$ cat src/rtl/i2s_ser.sv
// i2s_ser: I2S transmitter, 64-bit stereo frames in, BCK/LRCK/DATA out.
// A one-frame holding register feeds a shift register loaded at slot 1.
module i2s_ser #(
  parameter int BCK_DIV = 4
) (
  input  logic        clk,
  input  logic        resetn,
  input  logic        enable,
  input  logic [1:0]  data_bits,
  input  logic [63:0] data,
  input  logic        valid,
  output logic        ready,
  output logic        bck,
  output logic        lrck,
  output logic        sdata,
  output logic        busy,
  output logic        underrun
);

  localparam int DW = (BCK_DIV > 2) ? $clog2(BCK_DIV) : 1;
  localparam logic [DW-1:0] DIV_LAST = DW'(BCK_DIV - 1);
  localparam logic [DW-1:0] DIV_HALF = DW'(BCK_DIV / 2);

  typedef enum logic {
    IDLE,
    RUN
  } state_t;

  state_t        r_state;
  state_t        w_state_nxt;
  logic [DW-1:0] r_div;
  logic [5:0]    r_slot;
  logic [5:0]    w_slot_nxt;
  logic [63:0]   r_hold;
  logic [63:0]   r_shift;
  logic [63:0]   w_mask;
  logic [63:0]   w_load;
  logic          r_ready;
  logic          r_bck;
  logic          r_lrck;
  logic          r_sdata;
  logic          r_busy;
  logic          r_underrun;
  logic          w_tick;
  logic          w_stop;
  logic          w_start;
  logic          w_load_en;

  assign w_tick     = (r_state == RUN) && (r_div == '0);
  assign w_stop     = w_tick && (r_slot == 6'd63) && !enable;
  assign w_start    = (r_state == IDLE) && enable && !r_ready;
  assign w_load_en  = w_tick && (r_slot == 6'd0);
  assign w_slot_nxt = r_slot + 6'd1;

  always_comb begin
    w_mask = '1;
    case (data_bits)
      2'd0:    w_mask = 64'hFFFF_0000_FFFF_0000;
      2'd1:    w_mask = 64'hFFFF_FF00_FFFF_FF00;
      default: w_mask = '1;
    endcase
  end

  // an empty holding register at load time sends a silent frame
  assign w_load = r_ready ? '0 : (r_hold & w_mask);

  always_comb begin
    w_state_nxt = r_state;
    case (r_state)
      IDLE:    if (w_start) w_state_nxt = RUN;
      RUN:     if (w_stop)  w_state_nxt = IDLE;
      default: w_state_nxt = IDLE;
    endcase
  end

  always_ff @(posedge clk) begin
    if (!resetn) r_state <= IDLE;
    else         r_state <= w_state_nxt;
  end

  always_ff @(posedge clk) begin
    if (!resetn) begin
      r_div      <= '0;
      r_slot     <= 6'd63;
      r_hold     <= '0;
      r_shift    <= '0;
      r_ready    <= 1'b1;
      r_bck      <= 1'b0;
      r_lrck     <= 1'b1;
      r_sdata    <= 1'b0;
      r_busy     <= 1'b0;
      r_underrun <= 1'b0;
    end else begin
      r_underrun <= 1'b0;
      r_busy     <= (w_state_nxt == RUN);
      if (valid && r_ready) begin
        r_hold  <= data;
        r_ready <= 1'b0;
      end
      if (r_state == IDLE) begin
        r_div   <= '0;
        r_slot  <= 6'd63;
        r_bck   <= 1'b0;
        r_lrck  <= 1'b1;
        r_sdata <= 1'b0;
      end else begin
        r_div <= (r_div == DIV_LAST) ? '0 : r_div + DW'(1);
        if (r_div == DIV_HALF) r_bck <= 1'b1;
        if (w_tick) begin
          r_bck <= 1'b0;
          if (w_stop) begin
            r_lrck  <= 1'b1;
            r_sdata <= 1'b0;
            r_shift <= '0;
          end else begin
            r_slot <= w_slot_nxt;
            r_lrck <= w_slot_nxt[5];
            if (w_load_en) begin
              r_sdata    <= w_load[63];
              r_shift    <= {w_load[62:0], 1'b0};
              r_underrun <= r_ready;
              if (!r_ready) begin
                r_hold  <= '0;
                r_ready <= 1'b1;
              end
            end else begin
              r_sdata <= r_shift[63];
              r_shift <= {r_shift[62:0], 1'b0};
            end
          end
        end
      end
    end
  end

  assign ready    = r_ready;
  assign bck      = r_bck;
  assign lrck     = r_lrck;
  assign sdata    = r_sdata;
  assign busy     = r_busy;
  assign underrun = r_underrun;

endmodule

$ cat config.mk
export PLATFORM = ihp-sg13g2
export DESIGN_NAME = i2s_ser
export DESIGN_NICKNAME = d
export VERILOG_FILES = /design/src/rtl/i2s_ser.sv
export SDC_FILE = /design/constraint.sdc
export NUM_CORES = 1
export LEC_CHECK = 0
export CAP_MARGIN = 20
export CELL_PAD_IN_SITES_DETAIL_PLACEMENT = 1
export CELL_PAD_IN_SITES_GLOBAL_PLACEMENT = 1
export CORE_MARGIN = 20
export CORE_UTILIZATION = 54
export DETAILED_ROUTE_END_ITERATION = 7
export DONT_BUFFER_PORTS = 1
export GPL_ROUTABILITY_DRIVEN = 0
export PLACE_DENSITY_LB_ADDON = 0.1
export SLEW_MARGIN = 10
export SYNTH_ARGS = -nofsm -noshare
export SYNTH_HDL_FRONTEND = slang
export SYNTH_SLANG_ARGS = --single-unit
$ cat constraint.sdc
create_clock -name clk -period 1.7 [get_ports clk]
set_input_delay 0.34 -clock clk [delete_from_list [all_inputs] [get_ports clk]]
set_output_delay 0.34 -clock clk [all_outputs]
set_load 0.01 [all_outputs]
Word-level counts from Yosys, hierarchy flattened

Cells that the tools add are included.

Memories: 0
Bits in read-only memories: 0
RAM bits: 0
Bits in latches: 0
Output and inout port bits: 6
Input bits: 70
Register bits: 142

Bitwise operators: 6
Muxes and demuxes: 22
$mul: 0
Eq/ne operators: 4
Shift operators: 0
$add $sub $neg: 2
Div/mod/pow operators: 0
Order comparisons: 0
Reductions and logical operators: 18

Operators by type and width:

| operator              | number |
|---|---|
| $mux W64              | 9 |
| $pmux W48 S2          | 1 |
| $and A64 B64 Y64      | 1 |
| $mux W1               | 11 |
| $logic_and A1 B1 Y1   | 7 |
| $add A6 B1 Y6 const B | 1 |
| $eq A6 B6 Y1 const B  | 1 |
| $logic_not A6 Y1      | 1 |
| $reduce_and A2 Y1     | 3 |
| $reduce_or A3 Y1      | 2 |
| $not A1 Y1            | 5 |
| $reduce_or A5 Y1      | 1 |
| $eq A2 B2 Y1 const B  | 2 |
| $logic_not A2 Y1      | 2 |
| $add A2 B1 Y2 const B | 1 |
| $eq A2 B1 Y1 const B  | 1 |
| $logic_not A1 Y1      | 2 |
| $pmux W1 S2           | 1 |

Longest topological paths before layout

Gate-level depths: netlist of run 1.

Word-level depth: 7
Mapped depth: 8

Least setup slack after synthesis of run 1

No wires, ideal clock.

Kind: in2reg
From: input enable
To: register r_shift[41]
Stages: 6
Data arrival time: 1018 ps
Slack: 559 ps
Buffers on the path: 2
Cells stage by stage: nor2b_1 -> nand4_1 -> o21ai_1 -> buf_8 -> buf_8 -> nor4_1

Longest elaborated chain between the ends: 3

Ends and longest elaborated chain:

| element              | RTL line | source |
|---|---|---|
| start, declared      | 8        | `input logic enable,` |
| $logic_not A1 Y1     | 50       | `assign w_stop = w_tick && (r_slot == 6'd63) && !enable;` |
| $logic_and A1 B1 Y1  | 50       |  |
| $mux W64             | 111      | `if (w_stop) begin` |
| end signal, assigned | 120      | `r_shift <= {w_load[62:0], 1'b0};` |
| end signal, assigned | 128      | `r_shift <= {r_shift[62:0], 1'b0};` |
| end, declared        | 35       | `logic [63:0] r_shift;` |

No other way between the ends.
A chain may end at the register's enable or synchronous reset.

Worst setup path after layout of run 1

From: register r_slot[0]
To: register r_hold[9]

Longest elaborated chain between the ends: 6

Ends and longest elaborated chain:

| element                                                 | RTL line | source |
|---|---|---|
| start, declared                                         | 32       | `logic [5:0] r_slot;` |
| start signal, assigned                                  | 116      | `r_slot <= w_slot_nxt;` |
| $logic_not A6 Y1 / $eq A6 B6 Y1 (equally long branches) | 52, 50   |  |
| $logic_and A1 B1 Y1, on equally long branches           | 52, 50   |  |
| $mux W64 / $logic_and A1 B1 Y1 (equally long branches)  | 118, 50  |  |
| $mux W64 (*)                                            | 111      |  |
| $mux W64 (*)                                            | 109      | `if (w_tick) begin` |
| $mux W64 (*)                                            | 100      | `if (r_state == IDLE) begin` |
| end signal, assigned                                    | 97       | `r_hold <= data;` |
| end, declared                                           | 34       | `logic [63:0] r_hold;` |

Every way passes the cells marked *; elsewhere a longest branch is shown, timed or not.

==> metrics, run 1 <==
routed via count 5748; post-synth top area cell dfrbpq_1; pwr/cell area 606 nW/um^2; Tot Pwr 9.25 mW; port bufs 0; CTS tree done; I/O pins 76; Yosys top cell area share 0.542; CP cell instances nor4_2 -> nand4_1 -> o21ai_1 -> buf_1 -> buf_1 -> a21oi_2; drt first pass iters 4; clk_skew 5.48 ps; H-tree depth 5; Hold Path Class input port to flip-flop; initial core utilization 0.565; failing checks fanout limit; critical path's largest stage delay 270 ps; core area 22600 sq um; DRT antenna net count 0; ranking of synthesized cells by area dfrbpq_1, nor3_1, nand2_1; WP data arrival 1780 ps; Root Buffer Master buf_8; Worst Setup End Kind flip-flop; DRC 0; Hold-fix buffers, CTS 0; Internal 7.67 mW; die height 194 um; Final setup violation count 0; VDD IR-drop max 6.49 mV; DP Wirelength 19700 um; count of cell types in the netlist 26; final WL 25600 um; Seq pwr share 0.516; CTS buffer count 49; Clk network pwr share 0.434; f_max 0.650 GHz; leakage power total 439 nW; GRT Overall Usage 0.0943; Max stage delay cell, worst path nor4_2; initial antenna violation count 0; Startpoint Class flip-flop; global routing usage on Metal4 0.000240; wire per inst 26.3 um; Metal3 Track Usage GR 0.142; clk sinks 141; Tapcell Cnt 0; final hold violation count 0; Metal2 GRT Util 0.246; Place WS 173 ps; # rows 39; Cell Area, Synth 12800 sq um; cell family with most CP delay simple AND/OR/NAND/NOR gates; most frequent cells in the layout dfrbpq_1, tiehi, nand2_1, nor3_1, buf_1; post-CTS sizing 0; WP data required 1940 ps; Final WS setup 161 ps; Max Buffers Root-to-Sink 3; Most common cell on crit path buf_1; #FFs+latches synth 141; Comb power frac 0.050; largest net degree at the start of global routing 17; Setup TNS 0 ps; global-route wire length before repair 40900 um; # diodes 0; min Tclk post-route 1540 ps; Clock transition at path regs 30 ps; Ys Warns 1; final worst-path cycle share 0.905; Slew headroom 0.866; critical-path maximum fanout 6; vias in the first global route 6194; GR peak layer Metal2; register area share after synthesis 0.542; WP buf/inv 2; outcome finished with violations; share of cells above drive strength 1 0.119; Die ar. 37500 sq um; switching power total 1.58 mW; vias per inst 5.90; worst slew pin tran 336 ps; Layout area overhead 19.7%; unrepaired setup endpoints after global routing no; max-fanout violation count 1; Remaining Overflow, GRT 0; Clk Latency, worst-skew pair 370 ps; DRT iter0 DRCs 351; Final #Nets 1034; Post-Syn Instances 742; critical path class flip-flop to flip-flop; switching share of power 0.171; # Post-CTS Setup Buffers 0; Slew Viols, Final 0; Max-cap violations 0; Mean Syn Cell Area 17.2 sq um; die width 194 um
==> metrics by stage <==
stage               hold WS [ps]   util  instance area (sq um)  instances
global route                53.0  0.676                  15300        975
CTS                         61.3  0.676                  15300        975
global placement             284  0.606                  13700        913
detailed placement           295  0.606                  13700        913
finish                      84.9  0.676                  15300        975
floorplan                    269      -                  13800        882
==> registers in the layout (all words and copies together), names as in the netlist, 2 cells and up <==
register and cells:
r_hold 64, r_shift 63, r_slot 6, r_div 2
==> power by group through the flow <==
stage | sequential (mW) | combinational (mW) | clock [mW]
floorplan | 4.78 | 0.376 | 0
global placement | 4.80 | 0.422 | 0
detailed placement | 4.81 | 0.447 | 0
CTS | 4.78 | 0.454 | 4.05
global route | 4.79 | 0.521 | 4.23
finish | 4.78 | 0.460 | 4.01
==> cell type report <==
cell class | instances | area [sq um]
fillers | 1457 | 7320
clock inverters | 13 | 70.8
flip-flops and latches | 141 | 6910
multi-input cells | 509 | 4800
clock buffers | 49 | 1500
tie cells | 141 | 1020
repair buffers | 103 | 849
inverters | 19 | 103
==> worst paths after layout <==
| kind | start | to | slack, ps | cells past startpoint |
|---|---|---|---|---|
| setup reg to reg | r_slot[0]$_SDFFE_PN1P_ | r_hold[9]$_SDFF_PN0_ | 160 | 6 |
| setup / recovery | r_slot[0]$_SDFFE_PN1P_ | r_hold[9]$_SDFF_PN0_ | 160 | 6 |
| hold reg to reg | r_shift[1]$_SDFFE_PN0P_ | r_shift[1]$_SDFFE_PN0P_ | 300 | 2 |
| hold / removal | data[54] | r_hold[54]$_SDFF_PN0_ | 80 | 2 |
==> cells by family (layout without fill, tap and decap cells) <==
family                 Yosys count  in the layout  synth area share
AO/OA/AOI/OAI                  113            113             0.115
flip-flops                     141            141             0.542
buffers and inverters           91            184            0.0814
AND/OR/NAND/NOR                395            395             0.260
other                            1            141          0.000569
multiplexers                     1              1           0.00142
==> Yosys cell counts <==
library cell,count
a21oi_1,23
a21oi_2,50
a221oi_1,32
and2_1,21
and3_1,5
and4_1,1
buf_1,35
buf_16,6
buf_2,21
buf_4,2
buf_8,8
dfrbpq_1,141
inv_1,19
mux2_1,1
nand2_1,137
nand2b_1,5
nand3_1,1
nand4_1,4
nor2_1,71
nor2_2,1
nor2b_1,3
nor3_1,113
nor4_1,32
nor4_2,1
o21ai_1,8
tiehi,1
==> per-layer routing <==
| layer | wire length (um) | vias up |
|---|---|---|
| Metal1 | - | 2985 |
| Metal2 | 13900 | 2640 |
| Metal3 | 10700 | 118 |
| Metal4 | 989 | 5 |
| Metal5 | 48 | - |
Power figures use the tool's default switching activity.
==> run 2, diff against run 1 <==
==> constraint.sdc (replaced) <==
create_clock -name clk -period 1.7 [get_ports clk]
set_input_delay 0 -clock clk [delete_from_list [all_inputs] [get_ports clk]]
set_output_delay 0 -clock clk [all_outputs]
set_load 0.01 [all_outputs]
==> run 2 against run 1 <==
The flow still finishes with violations (fanout limit). Register-to-register slack worse by 120 ps. Critical path depth grew 1. Combinational power is 39% higher. Fmax is 7.4% lower. Clock-buffer cell count unchanged. Clock power increased by 5.5%. Routed wire length increased by 52%. Flip-flop and latch count did not move. Clock skew up 5.9 ps. Core utilization is 5.1 points higher. Non-clock buffer count increased by 76.
==> metrics, run 2 (same netlist as run 1, synthesis figures left out) <==
outcome finished with violations; failing checks fanout limit; Slew headroom 0.837; # rows 39; Fill cells 1374; clk sinks 141; Largest regs r_hold x64, r_shift x63, r_slot x6; Startpoint Class flip-flop; initial core utilization 0.565; port bufs 0; DRC 0; r2r worst-path depth 7; Die ar. 37500 sq um; Non-Filler Instances 1051; min Tclk post-route 1660 ps; VDD IR-drop max 13.3 mV; Final Cell Area 16400 sq um; global-route wire length before repair 52500 um; max-fanout violation count 1; pwr/cell area 589 nW/um^2; DP Wirelength 19800 um; CTS buffer count 49; routed via count 7174; DP Cell Count 913; critical-path maximum fanout 8; final hold violation count 0; Tapcell Cnt 0; most frequent cells in the layout dfrbpq_1, tiehi, nand2_1, nor3_1, buf_1; core area 22600 sq um; critical path class flip-flop to flip-flop; share of cells above drive strength 1 0.108; Clk Latency, worst-skew pair 380 ps; final worst-path cycle share 0.978; largest net degree at the start of global routing 17; Root Buffer Master buf_8; DRT antenna net count 0; initial antenna violation count 0; WP data arrival 1840 ps; Remaining Overflow, GRT 0; post-layout util 0.727; final WL 38900 um; Layout area overhead 28.6%; wire per inst 37.0 um; Hold EP r_shift[2]$_SDFFE_PN0P_; Final setup violation count 0; Setup TNS 0 ps; drt first pass iters 5; Hold Path Class input port to flip-flop; Hold Startpoint data_bits[1]; worst slew pin tran 410 ps; I/O pins 76; Clock transition at path regs 30 ps; source of the critical timing path r_div[0]$_SDFF_PP0_; Post-DP Area 13600 sq um; Reg-to-Reg End r_shift[34]$_SDFFE_PN0P_; die width 194 um; Final #Nets 1110; hold path depth 4; max FFs per register 64; clk_skew 11.4 ps; # diodes 0; die height 194 um; GRT Overall Usage 0.126; R2R Setup Slk 40 ps; leakage power total 379 nW; Max-cap violations 0; DRT iter0 DRCs 684; reg-to-reg startpoint r_div[0]$_SDFF_PP0_; Worst Setup End Kind flip-flop; H-tree depth 5; Max Buffers Root-to-Sink 3; WP data required 1880 ps; vias in the first global route 6875; Reg with most FFs r_hold; vias per inst 6.83; CTS tree done; f_max 0.601 GHz; Slew Viols, Final 0; Tot Pwr 9.66 mW
[run 2: cell types whose count changed in the layout (fill, tap and decap cells not counted), sizes merged]
cell	before	now
buf	152	157
dlygate4sd3	0	71
[run 2: where the power goes]
part           internal [mW]  total (mW)  switching, mW
registers               4.70        4.79         0.0885
logic                  0.234       0.640          0.406
clock network           2.82        4.23           1.42
total                   7.75        9.66           1.91
[run 2: layer usage]
| layer | wire length [um] | vias to the layer above | share of wire | GRT usage |
|---|---|---|---|---|
| Metal1 | - | 3149 | - | - |
| Metal2 | 21000 | 3534 | 0.54 | 0.351 |
| Metal3 | 13800 | 487 | 0.35 | 0.160 |
| Metal4 | 4100 | 4 | 0.11 | 0.0146 |
| Metal5 | 13 | - | 0.00033 | 0 |
[run 2: critical path, stage by stage, from the launching register on]
cell and delay, ps:
dfrbpq_1 230, nor2_2 120, nand2_1 130, buf_1 190
buf_1 200, buf_1 200, nor3_1 100, nor4_1 280
[run 2: how the worst max path moves through the flow]
| stage | end |
|---|---|
| 2_1_floorplan | r_hold[0]$_SDFF_PN0_ |
| 3_3_place_gp | r_hold[44]$_SDFF_PN0_ |
| 3_5_place_dp | r_hold[41]$_SDFF_PN0_ |
| 4_1_cts | r_hold[41]$_SDFF_PN0_ |
| 5_1_grt | r_shift[16]$_SDFFE_PN0P_ |
| 6_report | r_shift[34]$_SDFFE_PN0P_ |
[run 2: repair_timing]
action                                 4_1_cts  5_1_grt
resized for setup                            0        1
endpoints found under the hold margin       89        0
setup buffers                                0        5
setup endpoints to repair                    0       34
hold buffers                                71        0
[run 2: stage by stage]
| step | setup WS [ps] | hold WS [ps] |
|---|---|---|
| floorplan | 595 | 91.4 |
| global placement | 253 | 108 |
| detailed placement | 111 | 117 |
| CTS | 22.4 | 18.4 |
| global route | -108 | 62.5 |
| finish | 37.0 | 57.6 |
[run 2: area by class of cell]
type / count / area, sq um / area share
flip-flops and latches: 141 / 6910 / 0.421
inverters: 19 / 103 / 0.00631
repair buffers: 179 / 1990 / 0.121
clock buffers: 49 / 1500 / 0.0917
tie cells: 141 / 1020 / 0.0624
multi-input cells: 509 / 4800 / 0.293
clock inverters: 13 / 70.8 / 0.00431
==> run 3, diff against run 2 <==
--- a/config.mk
+++ b/config.mk
@@ -13,7 +13,7 @@
 export DETAILED_ROUTE_END_ITERATION = 7
 export DONT_BUFFER_PORTS = 1
 export GPL_ROUTABILITY_DRIVEN = 0
-export PLACE_DENSITY_LB_ADDON = 0.1
+export PLACE_DENSITY = 0.83
 export SLEW_MARGIN = 10
 export SYNTH_ARGS = -nofsm -noshare
 export SYNTH_HDL_FRONTEND = slang
==> run 3 against run 2 <==
The flow finishes with violations (fanout limit, setup timing). Flip-flop and latch count unchanged. Non-clock buffer count down 1. Register-to-register slack worse by 50 ps. Sequential share of layout area is essentially flat. Via count is 5.9% lower. Routed wire length fell by 14%. Fmax fell by 2.9%. Clock power decreased by 3%. Critical endpoint is now r_hold[40]$_SDFF_PN0_.
==> metrics, run 3 (same netlist as run 1, synthesis figures left out) <==
Startpoint Class flip-flop; leakage power total 384 nW; DRT antenna net count 0; wire per inst 32.0 um; I/O pins 76; Final Cell Area 16400 sq um; clk_skew 7.13 ps; share of cells above drive strength 1 0.107; Hold Path Class input port to flip-flop; Die ar. 37500 sq um; register area 6910 sq um; WP data arrival 1970 ps; final hold violation count 0; pwr/cell area 580 nW/um^2; DRT iter0 DRCs 511; final WL 33600 um; min Tclk post-route 1710 ps; routed via count 6749; source of the critical timing path r_slot[2]$_SDFFE_PN1P_; # diodes 0; outcome finished with violations; multi-input logic area 4800 sq um; # rows 39; final worst-path cycle share 1.01; Reg with most FFs r_hold; Final #Nets 1109; failing checks fanout limit, setup timing; largest net degree at the start of global routing 17; GRT Overall Usage 0.122; critical-path maximum fanout 8; CTS buffer count 49; initial antenna violation count 0; Max-cap violations 0; Slew Viols, Final 0; Max Buffers Root-to-Sink 3; Layout area overhead 28.7%; Root Buffer Master buf_8; Clock transition at path regs 30 ps; die height 194 um; Tot Pwr 9.51 mW; Post-DP Area 13600 sq um; Clk Latency, worst-skew pair 370 ps; WP data required 1960 ps; post-layout util 0.727; Remaining Overflow, GRT 0; clk sinks 141; vias per inst 6.43; Max stage delay cell, worst path dlygate4sd3_1; Slew headroom 0.879; vias in the first global route 6867; CTS tree done; die width 194 um; Hold Startpoint valid; Final WS setup -12.2 ps; H-tree depth 5; Final setup violation count 1; Fill cells 1373; CP cell instances nor4_2 -> nand4_1 -> o21ai_1 -> buf_4 -> buf_1 -> a21oi_2 -> dlygate4sd3_1; initial core utilization 0.565; critical path's largest stage delay 380 ps; critical path class flip-flop to flip-flop; drt first pass iters 5; WP buf/inv 3; core area 22600 sq um; max FFs per register 64; reg-to-reg startpoint r_slot[2]$_SDFFE_PN1P_; f_max 0.584 GHz; Tapcell Cnt 0; cell family with most CP delay buffers and inverters; Largest regs r_hold x64, r_shift x63, r_slot x6; most frequent cells in the layout dfrbpq_1, tiehi, nand2_1, nor3_1, buf_1; max-fanout violation count 1; port bufs 0; Worst Setup End Kind flip-flop; DP Wirelength 20400 um; global-route wire length before repair 51400 um; worst slew pin tran 304 ps; DRC 0; VDD IR-drop max 6.55 mV
## run 3: path summary, 6_finish.rpt
kind	end	slack [ps]	cells past startpoint
setup reg to reg	r_hold[40]$_SDFF_PN0_	-10	7
setup / recovery	r_hold[40]$_SDFF_PN0_	-10	7
hold / removal	r_hold[12]$_SDFF_PN0_	30	3
hold reg to reg	r_shift[1]$_SDFFE_PN0P_	310	2
## run 3: timing repair
item                       4_1_cts  5_1_grt
hold endpoints to repair        81        0
gates resized for setup          0        2
setup endpoints to repair        0        1
hold buffers                    72        0
setup buffers                    0        2
## run 3: routing by layer
layer	vias to the layer above	wire, um	track usage
Metal2	3334	19000	0.340
Metal4	2	1860	0.00971
Metal3	276	12800	0.161
Metal5	-	14	0
Metal1	3137	-	-
## run 3: layout make-up
class,instances,area share
flip-flops and latches,141,0.421
multi-input cells,509,0.293
repair buffers,178,0.122
clock buffers,49,0.0917
tie cells,141,0.0624
inverters,19,0.00630
clock inverters,13,0.00431
## run 3: tightest hold or removal path, stage by stage
cell     delay [ps]
and2_1          170
nand2_1         120
a21oi_2          70
## run 3: per-stage QoR
step                setup slack (ps)  std cells  hold slack, ps  TNS [ps]
floorplan                        595        882            91.4         0
global placement                 308        914             107         0
detailed placement               275        914             112         0
CTS                             12.7       1048            7.14         0
global route                   -78.2       1050            36.0     -78.2
finish                         -12.2       1050            33.8     -12.2
## run 3: power by group
part | total, mW | internal [mW] | switching (mW)
registers | 4.78 | 4.70 | 0.0805
clock network | 4.12 | 2.81 | 1.31
logic | 0.611 | 0.237 | 0.374
